==> config.mk <==
export PLATFORM = asap7
export DESIGN_NAME = shift_frame_tx
export DESIGN_NICKNAME = d
export VERILOG_FILES = /design/src/rtl/shift_frame_pkg.sv /design/src/rtl/bit_tick_counter.sv /design/src/rtl/shift_frame_tx.sv
export SDC_FILE = /design/constraint.sdc
export NUM_CORES = 1
export LEC_CHECK = 0
export BUFFER_PORTS_ARGS = -buffer_cell BUFx2_ASAP7_75t_R
export CAP_MARGIN = 30
export CORE_MARGIN = 0.5
export CORE_UTILIZATION = 50
export CORNER = BC
export CTS_CLUSTER_DIAMETER = 50
export CTS_CLUSTER_SIZE = 10
export DETAILED_ROUTE_END_ITERATION = 10
export HOLD_SLACK_MARGIN = 8.0
export PLACE_DENSITY = 0.75
export SETUP_SLACK_MARGIN = 2.0
export SYNTH_ARGS = -nofsm -noshare
export SYNTH_HDL_FRONTEND = slang
export SYNTH_SLANG_ARGS = --single-unit
==> constraint.sdc <==
# times in ps, capacitances in fF
create_clock -name clk -period 180 [get_ports clk]
set_input_delay 18 -clock clk [delete_from_list [all_inputs] [get_ports clk]]
set_output_delay 18 -clock clk [all_outputs]
set_load 5 [all_outputs]
==> src/rtl/shift_frame_pkg.sv <==
// Shared definitions for the framed serial transmitter.
//   tx_state_t  : transmitter FSM states
//   LINE_*      : serial line levels for idle, start and stop bits
package shift_frame_pkg;

   typedef enum logic [2:0] {
      IDLE,
      START,
      DATA,
      PARITY,
      STOP
   } tx_state_t;

   localparam logic LINE_IDLE  = 1'b1;
   localparam logic LINE_START = 1'b0;
   localparam logic LINE_STOP  = 1'b1;

endpackage

==> src/rtl/bit_tick_counter.sv <==
// Bit-period timer for the serial transmitter.
//   clk   : clock
//   rst   : synchronous active-high reset
//   clear : restart the bit period (loads CLKS_PER_BIT-1)
//   tick  : high on the last cycle of each bit period
module bit_tick_counter #(
   parameter int CLKS_PER_BIT = 1
) (
   input  logic clk,
   input  logic rst,
   input  logic clear,
   output logic tick
);

   localparam int TW = (CLKS_PER_BIT > 1) ? $clog2(CLKS_PER_BIT) : 1;
   localparam logic [TW-1:0] RELOAD = TW'(CLKS_PER_BIT - 1);

   logic [TW-1:0] cnt_reg;

   // Counts down; wrapping back to RELOAD on the tick keeps consecutive
   // bit periods the same length even without an explicit clear.
   always_ff @(posedge clk) begin
      if (rst)
         cnt_reg <= '0;
      else if (clear || (cnt_reg == '0))
         cnt_reg <= RELOAD;
      else
         cnt_reg <= cnt_reg - 1'b1;
   end

   assign tick = (cnt_reg == '0);

endmodule

==> src/rtl/shift_frame_tx.sv <==
// Framed serial transmitter: start bit, N data bits (LSB- or MSB-first),
// optional parity bit, stop bit; each bit held CLKS_PER_BIT clocks.
//   clk, rst   : clock, synchronous active-high reset
//   in_valid   : word presented on in_data
//   in_ready   : high in IDLE, word accepted on in_valid && in_ready
//   in_data    : parallel word (sampled only on accept)
//   lsb_first  : bit order (sampled only on accept)
//   so         : serial line, idle high (registered)
//   busy       : frame in progress (registered)
//   frame_done : one-cycle pulse in the first IDLE cycle after a frame
module shift_frame_tx
   import shift_frame_pkg::*;
#(
   parameter int N            = 4,
   parameter int CLKS_PER_BIT = 1,
   parameter int PARITY_EN    = 1,
   parameter int PARITY_ODD   = 0
) (
   input  logic         clk,
   input  logic         rst,
   input  logic         in_valid,
   output logic         in_ready,
   input  logic [N-1:0] in_data,
   input  logic         lsb_first,
   output logic         so,
   output logic         busy,
   output logic         frame_done
);

   localparam int BW = (N > 2) ? $clog2(N) : 1;
   localparam logic [BW-1:0] LAST_BIT = BW'(N - 1);

   tx_state_t     state_reg, state_next;
   logic [N-1:0]  shift_reg, shift_next;
   logic [BW-1:0] bit_cnt_reg, bit_cnt_next;
   logic          lsb_reg, lsb_next;
   logic          parity_reg, parity_next;
   logic          so_reg, so_next;
   logic          busy_reg, busy_next;
   logic          done_reg, done_next;
   logic          accept;
   logic          tick;
   logic          tick_clear;

   // Restart the bit period whenever a new frame begins or the state moves.
   assign tick_clear = accept || (state_next != state_reg);

   bit_tick_counter #(
      .CLKS_PER_BIT(CLKS_PER_BIT)
   ) u_tick (
      .clk  (clk),
      .rst  (rst),
      .clear(tick_clear),
      .tick (tick)
   );

   always_ff @(posedge clk) begin
      if (rst) begin
         state_reg   <= IDLE;
         shift_reg   <= '0;
         bit_cnt_reg <= '0;
         lsb_reg     <= 1'b0;
         parity_reg  <= 1'b0;
         so_reg      <= LINE_IDLE;
         busy_reg    <= 1'b0;
         done_reg    <= 1'b0;
      end else begin
         state_reg   <= state_next;
         shift_reg   <= shift_next;
         bit_cnt_reg <= bit_cnt_next;
         lsb_reg     <= lsb_next;
         parity_reg  <= parity_next;
         so_reg      <= so_next;
         busy_reg    <= busy_next;
         done_reg    <= done_next;
      end
   end

   always_comb begin
      state_next   = state_reg;
      shift_next   = shift_reg;
      bit_cnt_next = bit_cnt_reg;
      lsb_next     = lsb_reg;
      parity_next  = parity_reg;
      accept       = 1'b0;

      case (state_reg)
         IDLE: begin
            if (in_valid) begin
               accept       = 1'b1;
               shift_next   = in_data;
               lsb_next     = lsb_first;
               parity_next  = (PARITY_ODD != 0) ? ~^in_data : ^in_data;
               bit_cnt_next = '0;
               state_next   = START;
            end
         end
         START: begin
            if (tick) state_next = DATA;
         end
         DATA: begin
            if (tick) begin
               shift_next = lsb_reg ? (shift_reg >> 1) : (shift_reg << 1);
               if (bit_cnt_reg == LAST_BIT) begin
                  bit_cnt_next = '0;
                  state_next   = (PARITY_EN != 0) ? PARITY : STOP;
               end else begin
                  bit_cnt_next = bit_cnt_reg + 1'b1;
               end
            end
         end
         PARITY: begin
            if (tick) state_next = STOP;
         end
         STOP: begin
            if (tick) state_next = IDLE;
         end
         default: state_next = IDLE;
      endcase
   end

   // Outputs are registered, so the line level is derived from where the
   // FSM is heading; it then lines up exactly with the state register.
   always_comb begin
      so_next = LINE_IDLE;
      case (state_next)
         IDLE:    so_next = LINE_IDLE;
         START:   so_next = LINE_START;
         DATA:    so_next = lsb_next ? shift_next[0] : shift_next[N-1];
         PARITY:  so_next = parity_next;
         STOP:    so_next = LINE_STOP;
         default: so_next = LINE_IDLE;
      endcase
      busy_next = (state_next != IDLE);
      done_next = (state_reg == STOP) && (state_next == IDLE);
   end

   assign in_ready   = (state_reg == IDLE);
   assign so         = so_reg;
   assign busy       = busy_reg;
   assign frame_done = done_reg;

endmodule

==> results of run 1 <==
## metal layers
layer	vias up	track usage (%)	wire length (um)
M7	-	0	0
M6	0	0	0
M5	0	4.04	6
M4	11	3.06	22
M3	61	16.9	108
M2	479	20.0	78
M1	372	-	-
## cell type report
cell class	count	area (um^2)
clock buffers	4	0.452
fillers	119	6.53
inverters	14	0.612
multi-input cells	60	6.53
flip-flops and latches	15	4.37
well taps	34	0.991
tie cells	1	0.0437
repair buffers	30	2.52
## cell usage after synthesis
cell type and number:
AO32x1 2, XNOR2x2 4, BUFx2 1, OR5x1 1, AOI21x1 2, OA33x2 2, AND5x1 1, AO221x2 1
OR2x2 3, OAI21x1 1, TIELOx1 1, AO31x2 1, OA21x2 4, OA211x2 2, AND2x2 6, NOR2x1 9
AND3x1 4, OR3x1 1, INVx1 14, AO21x1 3, OR4x1 1, NAND2x1 10, AO221x1 1, AND4x1 1
BUFx6f 4, DFFHQNx1 15
## final timing paths
path / startpoint / endpoint / slack (ps)
worst max-delay path: state_reg[0] / so / 3
worst min-delay path: rst / shift_reg[3] / 10
worst max register to register: state_reg[0] / so / 3
worst min register to register: bit_cnt_reg[1] / bit_cnt_reg[1] / 53
## power groups by stage
| stage | logic, W | registers, W | clock network [W] |
|---|---|---|---|
| 3_5_place_dp | 0.000102 | 0.000148 | 0 |
| 2_1_floorplan | 0.0000768 | 0.000148 | 0 |
| 3_3_place_gp | 0.000101 | 0.000148 | 0 |
| 4_1_cts | 0.000107 | 0.000144 | 0.000105 |
| 6_report | 0.000107 | 0.000143 | 0.000105 |
| 5_1_grt | 0.000111 | 0.000144 | 0.000110 |
## cells by family after synthesis
logic type	after synthesis
AOI/OAI and AO/OA	19
xor gates and xnor gates	4
buffers and inverters	19
DFF	15
other	1
and+or+nand+nor	37
## critical path, stage by stage, from the launching register on
cell,delay (ps)
DFFHQNx1,43
BUFx3,19
NAND2x2,7
OR5x1,25
OA211x2,30
NAND2x1,8
OA21x2,16
AO221x2,22
## stage by stage
stage	util, %	power [W]	worst slack [ps]	cell area [um^2]
2_1_floorplan	-	0.000225	-13.1	12.0
3_3_place_gp	66.4	0.000250	-2.95	14.7
3_5_place_dp	66.4	0.000251	-5.05	14.7
4_1_cts	70.3	0.000355	1.92	15.5
5_1_grt	70.4	0.000365	-0.191	15.5
6_report	70.4	0.000355	2.81	15.5
## what timing repair did
action / 4_1_cts / 5_1_grt
endpoints found under the setup margin: 1 / 2
hold endpoints to repair: 4 / 0
hold buffers: 1 / 0
pin swaps: 4 / 6
resized for setup: 4 / 2
setup buffers: 1 / 1
==> key figures, run 1 <==
Yosys
  – Gate Count Post-Synth: 95
  – Combinational family with the most area after synthesis: simple AND/OR/NAND/NOR gates
  – Post-synth top area share: 36.5%
  – Top cell type by total area after synthesis: DFFHQNx1
  – Register area share after synthesis: between 30% and 40%
  – Mean Syn Cell Area: 0.126 um^2
  – Syn Nets: slightly above 100
  – Synth top area cells: DFFHQNx1 37%, NAND2x1 7.3%, NOR2x1 6.6%
  – Mapped cell area: between 10 and 15 um^2
  – #FFs+latches synth: 15
  – Post-synthesis adder-cell area fraction: 0%
  – Post-synthesis xor/xnor area fraction: between 5 and 6%
  – Simple-Gate Fraction of Synth Area: roughly 28%
  – Syn. warnings: 1
  – Complex-gate fraction of the synthesized area: between 15 and 20%
  – Synth cell types: 26

Cells and area
  – Layout Cells excl Fill: 158
  – Max reg flops: 4
  – Most frequent cells in the layout: 18 x BUFx3, 15 x DFFHQNx1, 14 x INVx1, 14 x BUFx2
  – Area Growth Syn to Fin: 29.7%
  – Ant. Diodes: 0
  – Leading cell type in the layout, fill and taps excluded: BUFx3
  – Final #Nets: 133
  – Share of layout cells above drive strength 1: between 40 and 50%

Floorplanning
  – Die X: a little under 6 um
  – Initial Utilization: 54.3%
  – Area of the core: 22.1 um^2
  – Ports: 12
  – Site Rows: 17
  – Total Die Area: ~35 um^2
  – Die Y: a little under 6 um

Worst setup path
  – CP max FO: 4
  – Critical path class: reg2reg
  – Startpoint types: register
  – Worst path arrival time: slightly above 200 ps
  – CP Capture Type: register
  – R2R cell count: 7
  – Critical path required time: ~210 ps

Pwr
  – Clk pwr share: ~30%
  – Sw frac: 28.3%
  – Switching Power: roughly 0.00010 W
  – Reg power frac: 40.4%
  – Comb pwr share: between 30% and 40%
  – Peak supply drop: 6.13 mV
  – Leakage power: 10.4 nW
  – Internal: 0.000255 W
  – Power Density: around 23,000 nW/um^2

Job
  – MaxCap Viol Count: 0

Drt
  – Routed length per instance: 1.36 um
  – DRC: 0
  – WL final: 215 um
  – DR pass1 iterations: 2
  – Via density: 5.84
  – Final antenna-violating net count: 0
  – Routed vias: between 900 and 1,000
  – Initial DRC Count: 24

Global routing
  – Gr usage total: between 8 and 9%
  – First-pass GRT wire length: 373 um
  – Largest net degree at the start of global routing: 10
  – Vias in the first global route: ~900
  – Overflow left after global routing: 0

Timing
  – Max_slew headroom: slightly below 90%
  – Slew Limit Fails: 0
  – Worst Tran Pin Value: 39.3 ps
  – Tmin final: 177 ps
  – Tcrit/Tclk final: a little over nine tenths
  – # setup viols final: 0
  – Final hold viol count: 0
  – RSZ-0062 raised after global routing: true
  – Worst hold slack: between 10 and 15 ps
  – Fmax: about 5600 MHz
  – Clock skew: between 3 and 4 ps
  – Setup tns final: 0 ps

Hold path
  – Worst Hold Class: in2reg
  – Hold Path Depth: 3

Clock network
  – CTS tree: built
  – H-Tree Depth: 1
  – Clock-pin slew on the worst setup and hold paths: approximately 23 ps
  – Worst skew pair latency: about 34 ps
  – Clock Tree Root: BUFx2
  – Num CTS Buffers: 3
  – Bufs on Longest Clock Path: 2
  – Clock sinks: 15

Place
  – HPWL Detailed: 166 um
  – Gpl congestion: about 0.50
  – PortBufs: 11
  – Placed cells: 152

Outcome
  – Status: complete, no violations
Power figures use the tool's default switching activity.
==> run 2: changes to the inputs <==
--- a/config.mk
+++ b/config.mk
@@ -14,7 +14,7 @@
 export CTS_CLUSTER_SIZE = 10
 export DETAILED_ROUTE_END_ITERATION = 10
 export HOLD_SLACK_MARGIN = 8.0
-export PLACE_DENSITY = 0.75
+export PLACE_DENSITY = 0.72
 export SETUP_SLACK_MARGIN = 2.0
 export SYNTH_ARGS = -nofsm -noshare
 export SYNTH_HDL_FRONTEND = slang
==> constraint.sdc (replaced) <==
# times in ps, capacitances in fF
create_clock -name clk -period 185 [get_ports clk]
set_input_delay 18.5 -clock clk [delete_from_list [all_inputs] [get_ports clk]]
set_output_delay 18.5 -clock clk [all_outputs]
set_load 5 [all_outputs]
==> key figures, run 2 (same netlist as run 1, synthesis figures left out) <==
Outcome
  – Status: complete, no violations

Floorplanning
  – Ports: 12 (unchanged)
  – Total Die Area: 34.7 um^2 (unchanged)
  – Site Rows: 17 (unchanged)
  – Area of the core: 22.1 um^2 (unchanged)
  – Die X: 5.89 um (unchanged)
  – Die Y: 5.89 um (unchanged)
  – Initial Utilization: 54.3% (unchanged)

Drt
  – M4 routed WL: 13 um (-41%)
  – Highest routed metal layer: M5
  – WL final: 192 um (-11%)
  – Routed vias: 851 (-7.8%)
  – Routed length per instance: 1.25 um (-8.4%)
  – Initial DRC Count: 14 (-42%)
  – DRC: 0 (unchanged)
  – Final antenna-violating net count: 0 (unchanged)
  – WL M2: 73 um (-6.4%)
  – DR pass1 iterations: 3 (+1)
  – Via density: 5.53 (-5.4%)
  – M3 wire len: 99 um (-8.3%)

Worst setup path
  – Critical path's most frequent cell: NAND2x1
  – Critical path required time: 209 ps (about the same)
  – CP Capture Type: register
  – Worst path max stage delay: 42 ps (about the same)
  – Critical path class: reg2reg
  – CP max stage cell: DFFHQNx1
  – Startpoint types: register
  – Worst path arrival time: 202 ps (-3 ps)
  – CP max FO: 9 (+5)
  – CP cell instances: AND4x1 -> BUFx6f -> NAND2x1 -> OA211x2 -> NAND2x1 -> OA21x2 -> AO221x2

Cells and area
  – Fin util: 66.9% (-3.5 points)
  – Ant. Diodes: 0 (unchanged)
  – Share of layout cells above drive strength 1: 44.2% (-4.2 points)
  – Area Growth Syn to Fin: 23.3%
  – Most frequent cells in the layout: 16 x BUFx2, 15 x DFFHQNx1, 14 x INVx1, 13 x BUFx3, 10 x NAND2x1
  – Area of the multi-input gates: 6.28 um^2 (-3.8%)
  – Filler cell count: 130 (+9.2%)
  – Sequential standard cell area: 4.37 um^2 (unchanged)
  – Max reg flops: 4 (unchanged)
  – Final #Nets: 129 (-3.0%)
  – Leading cell type in the layout, fill and taps excluded: BUFx2

Pwr
  – Peak supply drop: 7.50 mV (+22%)
  – Leakage power: 9.38 nW (-9.4%)
  – Power Density: 20,700 nW/um^2 (-9.6%)
  – Final Power: 0.000305 W (-14%)

Timing
  – # setup viols final: 0 (unchanged)
  – Max_slew headroom: 87.6% (-0.14 points)
  – Slew Limit Fails: 0 (unchanged)
  – Final hold viol count: 0 (unchanged)
  – Worst hold slack: 13.4 ps (+3.41 ps)
  – Tmin final: 178 ps (+1.04 ps)
  – RSZ-0062 raised after global routing: false
  – Worst Tran Pin Value: 39.7 ps (+0.439 ps)
  – Setup tns final: 0 ps (unchanged)
  – Tcrit/Tclk final: 96.3% (-2.1 points)
  – Fmax: 5610 MHz (-0.58%)
  – Clock skew: 2.43 ps (-1.02 ps)

Global routing
  – Vias in the first global route: 834 (-7.7%)
  – Largest net degree at the start of global routing: 10 (unchanged)
  – Overflow left after global routing: 0 (unchanged)
  – First-pass GRT wire length: 335 um (-10%)
  – Gr usage total: 7.77% (-1.1 points)

Place
  – PortBufs: 11 (unchanged)
  – HPWL Detailed: 159 um (-4.6%)
  – Gpl congestion: 0.484 (-3.2%)

Hold path
  – Worst Hold Class: in2reg

Clock network
  – Bufs on Longest Clock Path: 2 (unchanged)
  – CTS tree: built
  – Clock sinks: 15 (unchanged)
  – H-Tree Depth: 1 (unchanged)
  – Num CTS Buffers: 3 (unchanged)
  – Worst skew pair latency: 32 ps (-2 ps)
  – Clock-pin slew on the worst setup and hold paths: 20 ps (-3 ps)
  – Clock Tree Root: BUFx2

Job
  – MaxCap Viol Count: 0 (unchanged)
run 2: cell types whose count changed in the layout (fill, tap and decap cells not counted):
cell | before | now
BUFx2 | 14 | 16
NAND2x1 | 9 | 10
AND4x1 | 0 | 1
AND4x2 | 1 | 0
AND2x4 | 1 | 0
BUFx12 | 1 | 0
BUFx3 | 18 | 13
AND3x1 | 3 | 4
AND2x2 | 5 | 6
AND3x4 | 1 | 0
NAND2x2 | 1 | 0
run 2: final timing paths:
check / slack [ps] / startpoint / to / depth (start not counted)
setup / recovery: 7 / state_reg[0] / so / 7
hold / removal: 13 / rst / bit_cnt_reg[1] / 3
setup reg to reg: 7 / state_reg[0] / so / 7
hold reg to reg: 51 / bit_cnt_reg[1] / bit_cnt_reg[1] / 2
run 2: power by group:
part | total, W | internal, W | switching [W]
logic | 0.0000972 | 0.0000509 | 0.0000463
clock network | 0.0000685 | 0.0000289 | 0.0000397
registers | 0.000139 | 0.000134 | 0.00000542
run 2: timing repair:
action / CTS / global route
hold buffers: 1 / 0
endpoints found under the hold margin: 4 / 0
setup buffers: 0 / 1
gates resized for setup: 0 / 0
endpoints found under the setup margin: 0 / 1
run 2: critical path, delay by kind of cell (launching register included):
kind,cells,cell delay [ps]
buf+inv,1,18
simple gates,3,45
compound gates,3,65
flops,1,42
run 2: cell type report:
class	instances	area share (%)
repair buffers	26	14.6
clock buffers	4	1.98
tie cells	1	0.296
well taps	34	6.72
flip-flops and latches	15	29.6
inverters	14	4.15
multi-input cells	60	42.6
run 2: routing by layer:
metal | vias to the layer above | GRT usage, %
M3 | 33 | 16.0
M1 | 364 | -
M5 | 0 | 2.65
M2 | 442 | 16.9
M4 | 12 | 2.57
M6 | 0 | 0
M7 | - | 0
run 2: through the flow:
step | setup WS (ps) | cell area, um^2 | instances
after floorplan | -8.14 | 12.0 | 95
after global placement | 4.46 | 14.3 | 148
after detailed placement | 2.26 | 14.3 | 148
after CTS | 4.76 | 14.7 | 153
after global routing | 2.58 | 14.8 | 154
final | 6.77 | 14.8 | 154
